`config.mk`:
```
export PLATFORM = ihp-sg13g2
export DESIGN_NAME = kf_host_ctrl_flat
export DESIGN_NICKNAME = d
export VERILOG_FILES = /design/src/rtl/kf_pkg.sv /design/src/rtl/kf_host_ctrl_if.sv /design/src/rtl/kf_host_timer.sv /design/src/rtl/kf_host_ctrl.sv /design/src/flat_wrapper.sv
export SDC_FILE = /design/constraint.sdc
export NUM_CORES = 1
export LEC_CHECK = 0
export BUFFER_PORTS_ARGS = -buffer_cell sg13g2_buf_2
export CAP_MARGIN = 15
export CORE_ASPECT_RATIO = 1.25
export CORE_MARGIN = 35
export CORE_UTILIZATION = 33
export DETAILED_ROUTE_END_ITERATION = 8
export MAX_ROUTING_LAYER = Metal4
export SLEW_MARGIN = 15
export SYNTH_ARGS = -nofsm -noshare
export SYNTH_HDL_FRONTEND = slang
export SYNTH_SLANG_ARGS = --single-unit
```
`constraint.sdc`:
```
create_clock -name clk -period 1.2 [get_ports clk]
set_input_delay 0.18 -clock clk [delete_from_list [all_inputs] [get_ports clk]]
set_output_delay 0.18 -clock clk [all_outputs]
set_load 0.02 [all_outputs]
```
`src/rtl/kf_pkg.sv`:
```
// Shared types and default widths for the Kalman filter host-side blocks.
package kf_pkg;

   localparam int KF_W      = 24;   // core datapath word width
   localparam int KF_ADDRW  = 5;    // data bank address width
   localparam int KF_ROM_AW = 8;    // sequencer ROM address width
   localparam int KF_ROM_DW = 16;   // sequencer instruction width

   typedef enum logic [2:0] {
      IDLE    = 3'd0,
      LOAD    = 3'd1,
      START   = 3'd2,
      WAIT_LO = 3'd3,
      WAIT_HI = 3'd4,
      OUT     = 3'd5
   } kf_state_t;

   // Width of a counter that must be able to hold the value nin.
   function automatic int kf_cnt_width(input int nin);
      return $clog2(nin + 1);
   endfunction

endpackage

```
`src/rtl/kf_host_ctrl_if.sv`:
```
// Bundle of the host controller's stream, bus and core-side signals.
// master: the host controller itself. slave: the fabric plus filter core around it.
interface kf_host_ctrl_if
   import kf_pkg::*;
#(
   parameter int W     = KF_W,
   parameter int ADDRW = KF_ADDRW
) ();

   // ROM program download stream
   logic                 prog_valid;
   logic                 prog_ready;
   logic [KF_ROM_AW-1:0] prog_addr;
   logic [KF_ROM_DW-1:0] prog_data;

   // input word stream
   logic                 in_valid;
   logic                 in_ready;
   logic [W-1:0]         in_data;

   // result stream and status
   logic                 res_valid;
   logic                 res_ready;
   logic [W-1:0]         res_data;
   logic                 err_timeout;
   logic                 busy;

   // filter core external interface
   logic                 kf_rom_we;
   logic [KF_ROM_AW-1:0] kf_rom_waddr;
   logic [KF_ROM_DW-1:0] kf_rom_wdata;
   logic [W-1:0]         kf_data_in;
   logic [ADDRW-1:0]     kf_dir;
   logic                 kf_write;
   logic                 kf_start;
   logic                 kf_ready;
   logic [W-1:0]         kf_data_out;

   modport master (
      input  prog_valid, prog_addr, prog_data,
      input  in_valid, in_data,
      input  res_ready,
      input  kf_ready, kf_data_out,
      output prog_ready, in_ready,
      output res_valid, res_data, err_timeout, busy,
      output kf_rom_we, kf_rom_waddr, kf_rom_wdata,
      output kf_data_in, kf_dir, kf_write, kf_start
   );

   modport slave (
      output prog_valid, prog_addr, prog_data,
      output in_valid, in_data,
      output res_ready,
      output kf_ready, kf_data_out,
      input  prog_ready, in_ready,
      input  res_valid, res_data, err_timeout, busy,
      input  kf_rom_we, kf_rom_waddr, kf_rom_wdata,
      input  kf_data_in, kf_dir, kf_write, kf_start
   );

endinterface

```
`src/rtl/kf_host_timer.sv`:
```
// Saturating cycle counter with clear and enable.
// o_hit marks the enabled tick on which the count reaches TIMEOUT;
// o_term is high while the count is parked at TIMEOUT.
module kf_host_timer #(
   parameter int TIMEOUT = 1023,
   parameter int CW      = $clog2(TIMEOUT + 1)
) (
   input  logic clk,
   input  logic rst_n,
   input  logic i_clr,
   input  logic i_en,
   output logic o_hit,
   output logic o_term
);

   logic [CW-1:0] r_count;

   assign o_term = (r_count == CW'(TIMEOUT));
   assign o_hit  = i_en && !i_clr && (r_count == CW'(TIMEOUT - 1));

   // Count enabled cycles, clear has priority, stop at TIMEOUT
   always_ff @(posedge clk or negedge rst_n) begin
      if (!rst_n)
         r_count <= '0;
      else if (i_clr)
         r_count <= '0;
      else if (i_en && !o_term)
         r_count <= r_count + 1'b1;
   end

endmodule

```
`src/rtl/kf_host_ctrl.sv`:
```
// Host-side initiator for one Kalman filter core: optional ROM download,
// NIN data-bank writes, START/READY handshake with timeout, result stream.
module kf_host_ctrl
   import kf_pkg::*;
#(
   parameter int W       = KF_W,
   parameter int ADDRW   = KF_ADDRW,
   parameter int NIN     = 4,
   parameter int BASE    = 0,
   parameter int TIMEOUT = 1023
) (
   input  logic           clk,
   input  logic           rst_n,
   kf_host_ctrl_if.master bus
);

   localparam int               CW       = kf_cnt_width(NIN);
   localparam logic [ADDRW-1:0] BASE_MOD = ADDRW'(BASE % (2 ** ADDRW));

   kf_state_t        r_state;
   kf_state_t        w_state_next;
   logic [CW-1:0]    r_cnt;

   logic             w_prog_ready;
   logic             w_in_ready;
   logic             w_prog_acc;
   logic             w_in_acc;
   logic             w_last_word;
   logic [ADDRW-1:0] w_dir;
   logic             w_tmr_clr;
   logic             w_tmr_en;
   logic             w_tmr_hit;
   logic             w_tmr_term;
   logic             w_timeout;

   logic             r_rom_we;
   logic [KF_ROM_AW-1:0] r_rom_waddr;
   logic [KF_ROM_DW-1:0] r_rom_wdata;
   logic             r_kf_write;
   logic [W-1:0]     r_kf_data_in;
   logic [ADDRW-1:0] r_kf_dir;
   logic             r_kf_start;
   logic             r_res_valid;
   logic [W-1:0]     r_res_data;
   logic             r_err;

   // Ready outputs are held low while reset is asserted so every output reads 0.
   assign bus.prog_ready = w_prog_ready & rst_n;
   assign bus.in_ready   = w_in_ready & rst_n;
   assign w_prog_acc     = bus.prog_valid & bus.prog_ready;
   assign w_in_acc       = bus.in_valid & bus.in_ready;
   assign w_last_word    = (r_cnt == CW'(NIN - 1));
   assign w_dir          = BASE_MOD + ADDRW'(r_cnt);
   assign w_timeout      = w_tmr_hit | (w_tmr_en & w_tmr_term);

   assign bus.busy         = (r_state != IDLE);
   assign bus.kf_rom_we    = r_rom_we;
   assign bus.kf_rom_waddr = r_rom_waddr;
   assign bus.kf_rom_wdata = r_rom_wdata;
   assign bus.kf_write     = r_kf_write;
   assign bus.kf_data_in   = r_kf_data_in;
   assign bus.kf_dir       = r_kf_dir;
   assign bus.kf_start     = r_kf_start;
   assign bus.res_valid    = r_res_valid;
   assign bus.res_data     = r_res_data;
   assign bus.err_timeout  = r_err;

   kf_host_timer #(
      .TIMEOUT (TIMEOUT)
   ) u_timer (
      .clk    (clk),
      .rst_n  (rst_n),
      .i_clr  (w_tmr_clr),
      .i_en   (w_tmr_en),
      .o_hit  (w_tmr_hit),
      .o_term (w_tmr_term)
   );

   // State register
   always_ff @(posedge clk or negedge rst_n) begin
      if (!rst_n)
         r_state <= IDLE;
      else
         r_state <= w_state_next;
   end

   // Next-state logic
   always_comb begin
      w_state_next = r_state;
      case (r_state)
         IDLE:    if (w_in_acc) w_state_next = w_last_word ? START : LOAD;
         LOAD:    if (w_in_acc && w_last_word) w_state_next = START;
         START:   if (bus.kf_ready) w_state_next = WAIT_LO;
         WAIT_LO: begin
            if (w_timeout)          w_state_next = IDLE;
            else if (!bus.kf_ready) w_state_next = WAIT_HI;
         end
         // A READY rise on the terminal cycle still delivers the result.
         WAIT_HI: begin
            if (bus.kf_ready)       w_state_next = OUT;
            else if (w_timeout)     w_state_next = IDLE;
         end
         OUT:     if (bus.res_ready) w_state_next = IDLE;
         default: w_state_next = IDLE;
      endcase
   end

   // Per-state handshake readiness and timer control
   always_comb begin
      w_prog_ready = 1'b0;
      w_in_ready   = 1'b0;
      w_tmr_clr    = 1'b0;
      w_tmr_en     = 1'b0;
      case (r_state)
         IDLE: begin
            w_prog_ready = 1'b1;
            w_in_ready   = !bus.prog_valid;   // ROM words win over data
         end
         LOAD:             w_in_ready = 1'b1;
         START:            w_tmr_clr  = 1'b1;
         WAIT_LO, WAIT_HI: w_tmr_en   = 1'b1;
         default: ;
      endcase
   end

   // Word counter: restarts whenever the FSM heads back to IDLE
   always_ff @(posedge clk or negedge rst_n) begin
      if (!rst_n)
         r_cnt <= '0;
      else if (w_state_next == IDLE)
         r_cnt <= '0;
      else if (w_in_acc)
         r_cnt <= r_cnt + 1'b1;
   end

   // Registered core-side outputs, result capture and timeout pulse
   always_ff @(posedge clk or negedge rst_n) begin
      if (!rst_n) begin
         r_rom_we     <= 1'b0;
         r_rom_waddr  <= '0;
         r_rom_wdata  <= '0;
         r_kf_write   <= 1'b0;
         r_kf_data_in <= '0;
         r_kf_dir     <= '0;
         r_kf_start   <= 1'b0;
         r_res_valid  <= 1'b0;
         r_res_data   <= '0;
         r_err        <= 1'b0;
      end else begin
         r_rom_we <= w_prog_acc;
         if (w_prog_acc) begin
            r_rom_waddr <= bus.prog_addr;
            r_rom_wdata <= bus.prog_data;
         end
         r_kf_write <= w_in_acc;
         if (w_in_acc) begin
            r_kf_data_in <= bus.in_data;
            r_kf_dir     <= w_dir;
         end
         r_kf_start <= (r_state == START) && bus.kf_ready;
         r_err      <= ((r_state == WAIT_LO) && w_timeout) ||
                       ((r_state == WAIT_HI) && w_timeout && !bus.kf_ready);
         if ((r_state == WAIT_HI) && bus.kf_ready) begin
            r_res_valid <= 1'b1;
            r_res_data  <= bus.kf_data_out;
         end else if ((r_state == OUT) && bus.res_ready) begin
            r_res_valid <= 1'b0;
         end
      end
   end

endmodule

```
`src/flat_wrapper.sv`:
```
// flat-port wrapper written by rule: the top's interface ports become plain ports
module kf_host_ctrl_flat import kf_pkg::*;
#(
   parameter int W       = KF_W,
   parameter int ADDRW   = KF_ADDRW,
   parameter int NIN     = 4,
   parameter int BASE    = 0,
   parameter int TIMEOUT = 1023
)
  (clk, rst_n, bus_prog_valid, bus_prog_addr, bus_prog_data, bus_in_valid, bus_in_data, bus_res_ready, bus_kf_ready, bus_kf_data_out, bus_prog_ready, bus_in_ready, bus_res_valid, bus_res_data, bus_err_timeout, bus_busy, bus_kf_rom_we, bus_kf_rom_waddr, bus_kf_rom_wdata, bus_kf_data_in, bus_kf_dir, bus_kf_write, bus_kf_start);
  kf_host_ctrl_if #(.W(W), .ADDRW(ADDRW)) bus_i ();
  input  logic clk;
  input  logic rst_n;
  input wire logic [$bits(bus_i.prog_valid)-1:0] bus_prog_valid;
  input wire logic [$bits(bus_i.prog_addr)-1:0] bus_prog_addr;
  input wire logic [$bits(bus_i.prog_data)-1:0] bus_prog_data;
  input wire logic [$bits(bus_i.in_valid)-1:0] bus_in_valid;
  input wire logic [$bits(bus_i.in_data)-1:0] bus_in_data;
  input wire logic [$bits(bus_i.res_ready)-1:0] bus_res_ready;
  input wire logic [$bits(bus_i.kf_ready)-1:0] bus_kf_ready;
  input wire logic [$bits(bus_i.kf_data_out)-1:0] bus_kf_data_out;
  output wire logic [$bits(bus_i.prog_ready)-1:0] bus_prog_ready;
  output wire logic [$bits(bus_i.in_ready)-1:0] bus_in_ready;
  output wire logic [$bits(bus_i.res_valid)-1:0] bus_res_valid;
  output wire logic [$bits(bus_i.res_data)-1:0] bus_res_data;
  output wire logic [$bits(bus_i.err_timeout)-1:0] bus_err_timeout;
  output wire logic [$bits(bus_i.busy)-1:0] bus_busy;
  output wire logic [$bits(bus_i.kf_rom_we)-1:0] bus_kf_rom_we;
  output wire logic [$bits(bus_i.kf_rom_waddr)-1:0] bus_kf_rom_waddr;
  output wire logic [$bits(bus_i.kf_rom_wdata)-1:0] bus_kf_rom_wdata;
  output wire logic [$bits(bus_i.kf_data_in)-1:0] bus_kf_data_in;
  output wire logic [$bits(bus_i.kf_dir)-1:0] bus_kf_dir;
  output wire logic [$bits(bus_i.kf_write)-1:0] bus_kf_write;
  output wire logic [$bits(bus_i.kf_start)-1:0] bus_kf_start;
  assign bus_i.prog_valid = bus_prog_valid;
  assign bus_i.prog_addr = bus_prog_addr;
  assign bus_i.prog_data = bus_prog_data;
  assign bus_i.in_valid = bus_in_valid;
  assign bus_i.in_data = bus_in_data;
  assign bus_i.res_ready = bus_res_ready;
  assign bus_i.kf_ready = bus_kf_ready;
  assign bus_i.kf_data_out = bus_kf_data_out;
  assign bus_prog_ready = bus_i.prog_ready;
  assign bus_in_ready = bus_i.in_ready;
  assign bus_res_valid = bus_i.res_valid;
  assign bus_res_data = bus_i.res_data;
  assign bus_err_timeout = bus_i.err_timeout;
  assign bus_busy = bus_i.busy;
  assign bus_kf_rom_we = bus_i.kf_rom_we;
  assign bus_kf_rom_waddr = bus_i.kf_rom_waddr;
  assign bus_kf_rom_wdata = bus_i.kf_rom_wdata;
  assign bus_kf_data_in = bus_i.kf_data_in;
  assign bus_kf_dir = bus_i.kf_dir;
  assign bus_kf_write = bus_i.kf_write;
  assign bus_kf_start = bus_i.kf_start;
  kf_host_ctrl #(.W(W), .ADDRW(ADDRW), .NIN(NIN), .BASE(BASE), .TIMEOUT(TIMEOUT)) u_core (.clk(clk), .rst_n(rst_n), .bus(bus_i));
endmodule
```
==> results of run 1 <==
routing by layer:
layer   share of wire, %  up-vias  routed length (microns)
Metal1                 -     1477                        -
Metal2                53     1277                     9480
Metal4              0.24        0                       43
Metal3                47       14                     8280
Metal5                 0        -                        0
cell families after synthesis:
family | synth area share [%]
flip-flops | 65.6
multiplexers | 19.0
AND/OR/NAND/NOR | 8.20
buffers and inverters | 3.24
AO/OA/AOI/OAI | 2.71
XOR/XNOR | 1.21
other | 0.101
report_power, final:
group / internal [mW] / total (mW) / switching (mW)
clock network: 1.99 / 2.90 / 0.905
registers: 6.06 / 6.49 / 0.437
logic: 1.42 / 2.98 / 1.56
area by class of cell:
type                            instances  share of cell area [%]
Multi-Input combinational cell        162                    23.4
Inverter                                8                   0.454
Clock buffer                           17                    7.81
Tie cell                                2                   0.151
Timing Repair Buffer                  206                    19.1
Sequential cell                        96                    49.1
sequential cells by signal, summed over array words and instances, names as in the netlist, 3 cells and up:
register                 count
u_core.bus.res_data         24
u_core.r_state               3
u_core.bus.kf_data_in       24
u_core.u_timer.r_count      10
u_core.r_cnt                 3
u_core.bus.kf_rom_wdata     16
u_core.bus.kf_dir            3
u_core.bus.kf_rom_waddr      8
placed cells by master (no fill, tap or decap), drive strengths merged:
| cell | Yosys | layout |
|---|---|---|
| buf | 13 | 223 |
| dfrbpq | 96 | 96 |
| mux2 | 75 | 75 |
| nor2 | 14 | 14 |
| o21ai | 11 | 11 |
| nand2 | 9 | 9 |
| inv | 8 | 8 |
| nand3 | 8 | 8 |
| nor2b | 7 | 7 |
| a21oi | 5 | 5 |
| xnor2 | 5 | 5 |
| nor3 | 5 | 5 |
| and3 | 3 | 3 |
| nand4 | 3 | 3 |
| a21o | 3 | 3 |
| nor4 | 3 | 3 |
| and4 | 2 | 2 |
| and2 | 2 | 2 |
| nand3b | 2 | 2 |
| tielo | 1 | 2 |
| or2 | 1 | 1 |
| nand2b | 1 | 1 |
| or3 | 1 | 1 |
| xor2 | 1 | 1 |
| a22oi | 1 | 1 |
stage by stage:
| stage | worst slack [ns] | utilization, % | power, mW | area, sq um | hold slack (ns) |
|---|---|---|---|---|---|
| 2_1_floorplan | 0.0682 | - | 8.08 | 7180 | 0.260 |
| 3_3_place_gp | 0.0448 | 42.2 | 9.54 | 8810 | 0.275 |
| 3_5_place_dp | 0.0213 | 42.2 | 9.59 | 8810 | 0.277 |
| 4_1_cts | 0.0303 | 45.8 | 12.6 | 9560 | 0.0531 |
| 5_1_grt | 0.0126 | 45.9 | 13.0 | 9590 | 0.0491 |
| 6_report | 0.0909 | 45.9 | 12.4 | 9590 | 0.0747 |
timing repair:
item,in CTS,in global routing
endpoints found under the setup margin,0,32
resized for setup,0,5
setup buffers,0,1
how the worst min path moves through the flow:
stage                                          startpoint                               endpoint  slack [ns]  cells past startpoint
finish                                    bus_in_data[10]  u_core.bus.kf_data_in[10]$_DFFE_PN0P_        0.07                      2
global route                              bus_in_data[10]  u_core.bus.kf_data_in[10]$_DFFE_PN0P_        0.05                      2
CTS                                       bus_in_data[10]  u_core.bus.kf_data_in[10]$_DFFE_PN0P_        0.05                      2
detailed placement  u_core.u_timer.r_count[9]$_DFFE_PN0P_  u_core.u_timer.r_count[9]$_DFFE_PN0P_        0.28                      2
global placement    u_core.u_timer.r_count[9]$_DFFE_PN0P_  u_core.u_timer.r_count[9]$_DFFE_PN0P_        0.28                      2
floorplan           u_core.u_timer.r_count[9]$_DFFE_PN0P_  u_core.u_timer.r_count[9]$_DFFE_PN0P_        0.26                      2
worst max-delay path: cells and delay by family, from the launching register on:
| family | cells | cell delay (ns) |
|---|---|---|
| buf+inv | 2 | 0.29 |
| mux | 1 | 0.20 |
| simple gates | 2 | 0.28 |
| flops | 1 | 0.22 |
==> impl_metrics.py, run 1 <==
metrics = {
    "critical_path": {
        "cp.arrival_ns": 1.28,
        "max_stage_delay_ns": 0.22,
        "timing.rr.start": "u_core.r_state[0]$_DFF_PN0_",
        "end_kind": "flip-flop",
        "crit_fanout": 8,
        "start_kind": "flip-flop",
        "reg2reg_depth": 5,
        "crit_path_start": "u_core.r_state[0]$_DFF_PN0_",
        "critical_path.reg2reg.endpoint": "u_core.bus.kf_data_in[17]$_DFFE_PN0P_",
        "worstSetupPathType": "reg -> reg",
        "crit_slowest_cell": "dfrbpq_2",
        "endpoint": "u_core.bus.kf_data_in[17]$_DFFE_PN0P_",
        "path_cells": "nor2b_1 > nor4_2 > buf_8 > buf_1 > mux2_1",
        "cp.required_ns": 1.37,
        "rrSetupSlack_ns": 0.09,
    },
    "synth": {
        "ys_warn_count": 1,
        "synthTopCellsByArea": "dfrbpq_1, mux2_1, o21ai_1",
        "syn_area_sq_um": 7170,
        "synth-main-ff-cell": "dfrbpq_1",
        "synth.most_common_cell": "dfrbpq_1",
        "ys_types": 34,
        "synthesis.instances": 280,
        "yosys-top-cells-count": "dfrbpq_1, mux2_1, nor2_1, o21ai_1",
        "netlist.area_leader.share_pct": 65.6,
        "syn_area_per_cell_sq_um": 25.6,
        "synth_seq_cells": 96,
        "ys_seq_area_share_pct": 65.6,
        "synth_area_leader_cell": "dfrbpq_1",
    },
    "pwr": {
        "p_per_area_nw_per_um2": 1290,
        "ir_drop_mv": 15.1,
        "total_leakage_power_nw": 775,
    },
    "detailed_routing": {
        "num_vias": 2768,
        "routed_wl_mm": 17.8,
        "drt_first_pass_iters": 4,
        "wl_per_cell_microns": 36.2,
        "dr.first_iter.drc_count": 85,
        "ant_nets": 0,
        "drc": 0,
        "via_per_inst": 5.64,
    },
    "final_layout": {
        "seqCellArea_sq_um": 4710,
        "num-nets-final": 571,
        "final_cells": 491,
        "drive_gt1_share_pct": 39.9,
        "diodes": 0,
        "multi_input_area_sq_um": 2240,
        "syn2layout_area_growth_pct": 33.7,
        "fill_cells": 1213,
    },
    "floorplanning": {
        "die_w_microns": 202,
        "fp.dieH_microns": 235,
        "fp.dieArea_sq_um": 47400,
        "rows": 42,
        "start_util_pct": 34.4,
        "taps": 0,
        "io_pins": 163,
        "core_sq_um": 20900,
    },
    "global_route": {
        "metal2_usage_pct": 12.1,
        "grt_max_degree": 17,
        "grt_usage_pct": 7.00,
        "antenna_found_initial": 0,
        "metal4_usage_pct": 0,
        "gr-max-usage-layer": "Metal2",
        "grt_pass1_wl_mm": 25.3,
        "grt.overflow.total": 0,
        "grt_use_metal3_pct": 8.47,
        "grt_pass1_vias": 3070,
    },
    "clock_tree": {
        "insertion_delay_ns": 0.29,
        "cts_tree": "done",
        "ctsHtreeMaxLevel": 4,
        "clkSinkCount": 96,
        "ctsHoldBuffers": 0,
        "clk_pin_slew_ns": 0.03,
        "cts_made_buffers": 17,
        "root_buffer": "buf_8",
        "clk_path_buf_depth": 2,
    },
    "timing": {
        "finalCritPeriodShare_pct": 92.4,
        "min_period_ns": 1.11,
        "setup_tns_ns": 0,
        "timing.fmax_mhz": 902,
        "drv_fanout": 1,
        "slew_violations": 0,
        "clock_skew_ns": 0.00379,
        "setup_viol": 0,
        "rsz0062_at_grt": "false",
        "tightest_slew_ns": 0.227,
        "hold_viol": 0,
        "slew_headroom_pct": 90.9,
    },
    "status": {
        "outcome": "finished with violations",
        "violations": "max-fanout violations",
    },
    "placed_design": {
        "dpl.hpwl_mm": 15.1,
        "port_buffers": 160,
        "place_inst": 473,
        "gp_congestion": 0.727,
    },
    "flow_run": {
        "cap_violations": 0,
    },
    "worst_hold_path": {
        "min-delay-path-class": "in -> reg",
    },
}
Note: power is estimated with default switching activity, not from simulation.
==> inputs of run 2 (changes only) <==
--- a/config.mk
+++ b/config.mk
@@ -9,9 +9,10 @@
 export CAP_MARGIN = 15
 export CORE_ASPECT_RATIO = 1.25
 export CORE_MARGIN = 35
-export CORE_UTILIZATION = 33
+export CORE_UTILIZATION = 50
 export DETAILED_ROUTE_END_ITERATION = 8
 export MAX_ROUTING_LAYER = Metal4
+export PLACE_DENSITY = 0.82
 export SLEW_MARGIN = 15
 export SYNTH_ARGS = -nofsm -noshare
 export SYNTH_HDL_FRONTEND = slang
==> impl_metrics.py, run 2 (synthesized netlist as in run 1, its figures left out) <==
metrics = {
    "worst_hold_path": {
        "min_from": "bus_in_data[8]",
        "holdPathStages": 2,
        "min-delay-path-class": "in -> reg",
        "hold_end": "u_core.bus.kf_data_in[8]$_DFFE_PN0P_",
    },
    "critical_path": {
        "critPathMostFrequentCell": "o21ai_1",
        "reg2reg_depth": 6,
        "max_stage_delay_ns": 0.23,
        "cp_top_family": "simple AND/OR/NAND/NOR gates",
        "path_cells": "buf_8 > nand2b_1 > o21ai_1 > nand3b_1 > and4_1 > o21ai_1",
        "timing.rr.start": "u_core.r_state[2]$_DFF_PN0_",
        "critical_path.reg2reg.endpoint": "u_core.r_cnt[2]$_DFFE_PN0P_",
        "start_kind": "flip-flop",
        "crit_fanout": 6,
        "crit_slowest_cell": "dfrbpq_2",
        "cp.required_ns": 1.41,
        "cp.arrival_ns": 1.41,
        "rrSetupSlack_ns": -0.001,
        "worstSetupPathType": "reg -> reg",
        "end_kind": "flip-flop",
        "path_buf_inv": 1,
    },
    "global_route": {
        "grt_pass1_vias": 2999,
        "grt_usage_pct": 8.73,
        "grt_pass1_wl_mm": 24.2,
        "grt_max_degree": 17,
        "grt.overflow.total": 0,
        "antenna_found_initial": 0,
    },
    "floorplanning": {
        "start_util_pct": 52.1,
        "core_sq_um": 13800,
        "io_pins": 163,
        "die_w_microns": 177,
        "fp.dieH_microns": 204,
        "fp.dieArea_sq_um": 36100,
        "rows": 34,
        "taps": 0,
    },
    "clock_tree": {
        "clk_path_buf_depth": 2,
        "clkSinkCount": 96,
        "clk_pin_slew_ns": 0.03,
        "ctsHtreeMaxLevel": 4,
        "cts_made_buffers": 17,
        "insertion_delay_ns": 0.34,
        "cts_tree": "done",
        "root_buffer": "buf_4",
    },
    "timing": {
        "clock_skew_ns": 0.00421,
        "slew_headroom_pct": 90.3,
        "post-route-worst-setup-slack_ns": -0.00115,
        "hold_viol": 0,
        "whs_ns": 0.0330,
        "drv_fanout": 1,
        "min_period_ns": 1.20,
        "finalCritPeriodShare_pct": 100,
        "setup_viol": 1,
        "tightest_slew_ns": 0.244,
        "slew_violations": 0,
        "timing.fmax_mhz": 833,
    },
    "final_layout": {
        "final_cells": 494,
        "final_common_cell": "buf_2",
        "diodes": 0,
        "syn2layout_area_growth_pct": 31.2,
        "final_cell_mix": "buf_2, dfrbpq_1, mux2_1",
        "design_area_sq_um": 9410,
        "num-nets-final": 574,
        "fill_cells": 638,
        "drive_gt1_share_pct": 42.3,
    },
    "detailed_routing": {
        "drc": 0,
        "num_vias": 2760,
        "dr_wl_metal4_microns": 144,
        "dr.first_iter.drc_count": 159,
        "via_per_inst": 5.59,
        "ant_nets": 0,
        "drt-metal2-wl_mm": 9.42,
        "drt_first_pass_iters": 4,
        "wl_metal3_mm": 7.88,
        "wl_per_cell_microns": 35.3,
        "routed_wl_mm": 17.4,
    },
    "pwr": {
        "total_leakage_power_nw": 342,
        "p_per_area_nw_per_um2": 1200,
        "p_total_mw": 11.3,
        "ir_drop_mv": 10.8,
    },
    "placed_design": {
        "dpl.hpwl_mm": 14.8,
        "placed_area_sq_um": 8860,
        "gp_congestion": 0.745,
        "place_inst": 470,
        "port_buffers": 160,
    },
    "flow_run": {
        "cap_violations": 0,
    },
    "status": {
        "outcome": "finished with violations",
        "violations": "max-fanout violations, negative setup slack",
    },
}
-- run 2: power breakdown --
part	internal [mW]	switching, mW
clock	1.01	0.728
combinational	1.49	1.58
sequential	6.05	0.451
total	8.54	2.76
-- run 2: per-layer routing --
metal	vias up	global-route usage [%]	share of wire, %
Metal4	0	0	0.83
Metal3	36	10.5	45
Metal2	1244	15.2	54
Metal1	1480	-	-
Metal5	-	-	0
-- run 2: final cells by class --
cell class,count,area (sq um),share of cell area [%]
Inverter,8,43.5,0.463
Clock buffer,17,392,4.16
Tie cell,2,14.5,0.154
Multi-Input combinational cell,162,2260,24.0
Timing Repair Buffer,209,1990,21.2
Sequential cell,96,4710,50.0
-- run 2: worst max-delay path by stage --
stage,startpoint,to,depth (start not counted)
final,u_core.r_state[2]$_DFF_PN0_,u_core.r_cnt[2]$_DFFE_PN0P_,6
after floorplan,u_core.r_state[1]$_DFF_PN0_,u_core.bus.kf_rom_waddr[0]$_DFFE_PN0P_,7
after global placement,u_core.r_state[0]$_DFF_PN0_,u_core.r_cnt[2]$_DFFE_PN0P_,6
after detailed placement,rst_n,u_core.bus.kf_data_in[11]$_DFFE_PN0P_,5
after global routing,u_core.r_state[2]$_DFF_PN0_,u_core.r_cnt[2]$_DFFE_PN0P_,6
after CTS,u_core.r_state[2]$_DFF_PN0_,u_core.r_cnt[2]$_DFFE_PN0P_,6
-- run 2: metrics by stage --
stage / utilization (%) / TNS [ns] / setup WS [ns]
floorplan: - / 0 / 0.0682
global placement: 64.4 / 0 / 0.0623
detailed placement: 64.4 / 0 / 0.0255
CTS: 67.4 / -0.00443 / -0.00443
global route: 68.4 / -0.139 / -0.0669
finish: 68.4 / -0.00115 / -0.00115
-- run 2: timing repair --
item                                    in CTS  in global routing
endpoints found under the setup margin       2                 24
hold buffers                                 0                  3
setup buffers                                0                  5
hold endpoints to repair                     0                  3
pin swaps                                    1                  5
gates resized for setup                      2                 11
==> inputs of run 3 (changes only) <==
--- a/config.mk
+++ b/config.mk
@@ -5,6 +5,7 @@
 export SDC_FILE = /design/constraint.sdc
 export NUM_CORES = 1
 export LEC_CHECK = 0
+export ABC_AREA = 1
 export BUFFER_PORTS_ARGS = -buffer_cell sg13g2_buf_2
 export CAP_MARGIN = 15
 export CORE_ASPECT_RATIO = 1.25
==> impl_metrics.py, run 3 <==
metrics = {
    "worst_hold_path": {
        "min_from": "bus_kf_data_out[9]",
        "min-delay-path-class": "in -> reg",
        "holdPathStages": 2,
    },
    "clock_tree": {
        "cts_made_buffers": 17,
        "ctsHoldBuffers": 0,
        "clk_path_buf_depth": 2,
        "cts_tree": "done",
        "ctsHtreeMaxLevel": 4,
        "clkSinkCount": 96,
        "root_buffer": "buf_4",
        "insertion_delay_ns": 0.33,
        "clk_pin_slew_ns": 0.03,
    },
    "timing": {
        "setup_viol": 1,
        "post-route-worst-setup-slack_ns": -0.00762,
        "finalCritPeriodShare_pct": 101,
        "min_period_ns": 1.21,
        "drv_fanout": 1,
        "clock_skew_ns": 0.00781,
        "hold_viol": 0,
        "tightest_slew_ns": 0.224,
        "rsz0062_at_grt": "true",
        "setup_tns_ns": -0.00762,
        "timing.fmax_mhz": 828,
        "slew_violations": 0,
        "slew_headroom_pct": 91.1,
    },
    "placed_design": {
        "gp_congestion": 0.729,
        "port_buffers": 160,
        "dpl.hpwl_mm": 15.2,
    },
    "floorplanning": {
        "core_sq_um": 13800,
        "fp.dieArea_sq_um": 36300,
        "fp.dieH_microns": 205,
        "die_w_microns": 178,
        "taps": 0,
        "io_pins": 163,
        "rows": 34,
        "start_util_pct": 52.4,
    },
    "critical_path": {
        "start_kind": "flip-flop",
        "crit_fanout": 4,
        "cp.required_ns": 1.41,
        "path_cells": "inv_2 > nand3_1 > buf_1 > buf_1 > buf_1 > buf_1 > buf_1 > nand2_1 > nand2_1 > nand2_1 > nor2b_2 > nor2b_1",
        "worstSetupPathType": "reg -> reg",
        "path_buf_inv": 6,
        "cp_top_family": "simple AND/OR/NAND/NOR gates",
        "crit_path_start": "u_core.r_state[2]$_DFF_PN0_",
        "max_stage_delay_ns": 0.20,
        "critPathMostFrequentCell": "buf_1",
        "cp.arrival_ns": 1.42,
        "end_kind": "flip-flop",
        "cp_num_cells": 12,
        "crit_slowest_cell": "dfrbpq_2",
        "timing.rr.start": "u_core.r_state[2]$_DFF_PN0_",
        "reg2reg_depth": 12,
    },
    "synth": {
        "synth_comb_area_leader": "multiplexers",
        "yosys-top-cells-count": "dfrbpq_1, mux2_1, inv_1, nand2_1, a21oi_1",
        "synthTopCellsByArea": "dfrbpq_1, mux2_1, nand2_1",
        "syn_area_sq_um": 7240,
        "yosys-mux-area-fraction_pct": 18.0,
        "ys_types": 27,
        "ys_warn_count": 1,
        "synth_seq_cells": 96,
        "netlist.area_leader.share_pct": 64.9,
        "syn_area_per_cell_sq_um": 24.0,
        "synth-compound-area-share_pct": 3.15,
        "synthesis.instances": 302,
        "ys_seq_area_share_pct": 64.9,
        "synth-main-ff-cell": "dfrbpq_1",
        "synth_area_leader_cell": "dfrbpq_1",
        "synth-xor-area-share_pct": 0.401,
        "yosys.area_share.simple_pct": 8.31,
        "synth.most_common_cell": "dfrbpq_1",
    },
    "global_route": {
        "grt_max_degree": 17,
        "grt.overflow.total": 0,
        "antenna_found_initial": 0,
        "grt_pass1_vias": 3168,
        "grt_pass1_wl_mm": 25.6,
        "grt_usage_pct": 9.09,
    },
    "final_layout": {
        "fill_cells": 609,
        "drive_gt1_share_pct": 42.2,
        "final_util_pct": 68.1,
        "final_cell_mix": "buf_2, dfrbpq_1, mux2_1",
        "num-nets-final": 606,
        "syn2layout_area_growth_pct": 29.8,
        "diodes": 0,
        "final_common_cell": "buf_2",
    },
    "detailed_routing": {
        "wl_per_cell_microns": 34.7,
        "drc": 0,
        "ant_nets": 0,
        "routed_wl_mm": 18.2,
        "drt_first_pass_iters": 4,
        "num_vias": 2954,
        "via_per_inst": 5.62,
        "dr.first_iter.drc_count": 166,
    },
    "pwr": {
        "combPwrFrac_pct": 26.6,
        "ir_drop_mv": 11.2,
        "p_per_area_nw_per_um2": 1150,
        "seq_power_share_pct": 57.4,
        "switching_power_mw": 2.66,
        "intPower_mw": 8.19,
        "switching_share_pct": 24.5,
        "total_leakage_power_nw": 353,
        "p_clk_share_pct": 16.0,
    },
    "status": {
        "outcome": "finished with violations",
        "violations": "max-fanout violations, negative setup slack",
    },
    "flow_run": {
        "cap_violations": 0,
    },
}
run 3: changes by cell type after synthesis, moves of 3 or more:
| cell | previous run | this run |
|---|---|---|
| xnor2_1 | 5 | 2 |
| nand2_2 | 2 | 7 |
| inv_1 | 8 | 26 |
| nand2_1 | 7 | 20 |
| a21oi_1 | 5 | 13 |
| and3_1 | 3 | 0 |
| o21ai_1 | 11 | 7 |
| mux2_1 | 75 | 72 |
| inv_2 | 0 | 3 |
run 3: final timing paths:
kind | endpoint | slack [ns]
max in group asynchronous | u_core.bus.kf_data_in[1]$_DFFE_PN0P_ | 0.48
min | u_core.bus.res_data[9]$_DFFE_PN0P_ | 0.03
max | u_core.r_cnt[1]$_DFFE_PN0P_ | -0.008
min reg2reg | u_core.bus.kf_dir[1]$_DFFE_PN0P_ | 0.30
min in group asynchronous | u_core.r_state[0]$_DFF_PN0_ | 0.09
max reg2reg | u_core.r_cnt[1]$_DFFE_PN0P_ | -0.008
run 3: power groups by stage:
| stage | clock [mW] | sequential [mW] | combinational, mW |
|---|---|---|---|
| floorplan | 0 | 6.79 | 0.957 |
| global placement | 0 | 6.24 | 2.74 |
| detailed placement | 0 | 6.28 | 2.80 |
| CTS | 1.79 | 6.24 | 2.87 |
| global route | 1.89 | 6.31 | 3.09 |
| finish | 1.73 | 6.23 | 2.89 |
run 3: repair_timing:
item                                    CTS  global route
setup buffers                             7            12
gates resized for setup                   3            13
pin swaps                                 3             6
gates cloned                              0             0
endpoints found under the setup margin   18            37
run 3: logic make-up (layout without fill, tap and decap cells):
group	Yosys count	count (layout)
compound gates	24	24
other cells	1	2
mux	72	72
buf+inv	40	263
xor+xnor	2	2
simple gates	67	67
flops	96	96
run 3: layout make-up:
class	count	area (sq um)	area share, %
Clock buffer	17	392	4.17
Sequential cell	96	4710	50.1
Multi-Input combinational cell	165	2190	23.3
Timing Repair Buffer	217	1940	20.6
Tie cell	2	14.5	0.154
Inverter	29	163	1.74
run 3: worst reg2reg max path, delay by kind of cell, from the launching register on:
| kind | cells | stage delay, ns |
|---|---|---|
| DFF | 1 | 0.20 |
| buffers and inverters | 6 | 0.44 |
| and+or+nand+nor | 6 | 0.45 |
run 3: metrics by stage:
step	instance area [sq um]	worst slack [ns]	std cells	hold slack, ns	total power, mW
2_1_floorplan	7250	0.0903	303	0.264	7.75
4_1_cts	9270	0.00917	514	0.0145	10.9
5_1_grt	9410	-0.0913	526	0.000323	11.3
3_3_place_gp	8820	0.0842	490	0.273	8.98
3_5_place_dp	8820	-0.0150	490	0.285	9.08
6_report	9410	-0.00762	526	0.0322	10.9
run 3: routing by layer:
layer   track usage [%]  part of all wire [%]  up-vias  routed length, microns
Metal1                -                     -     1543                       -
Metal2             17.4                    56     1358                   10200
Metal3             9.72                    41       53                    7560
Metal4                0                   2.5        0                     465
Metal5                -                     0        -                       0
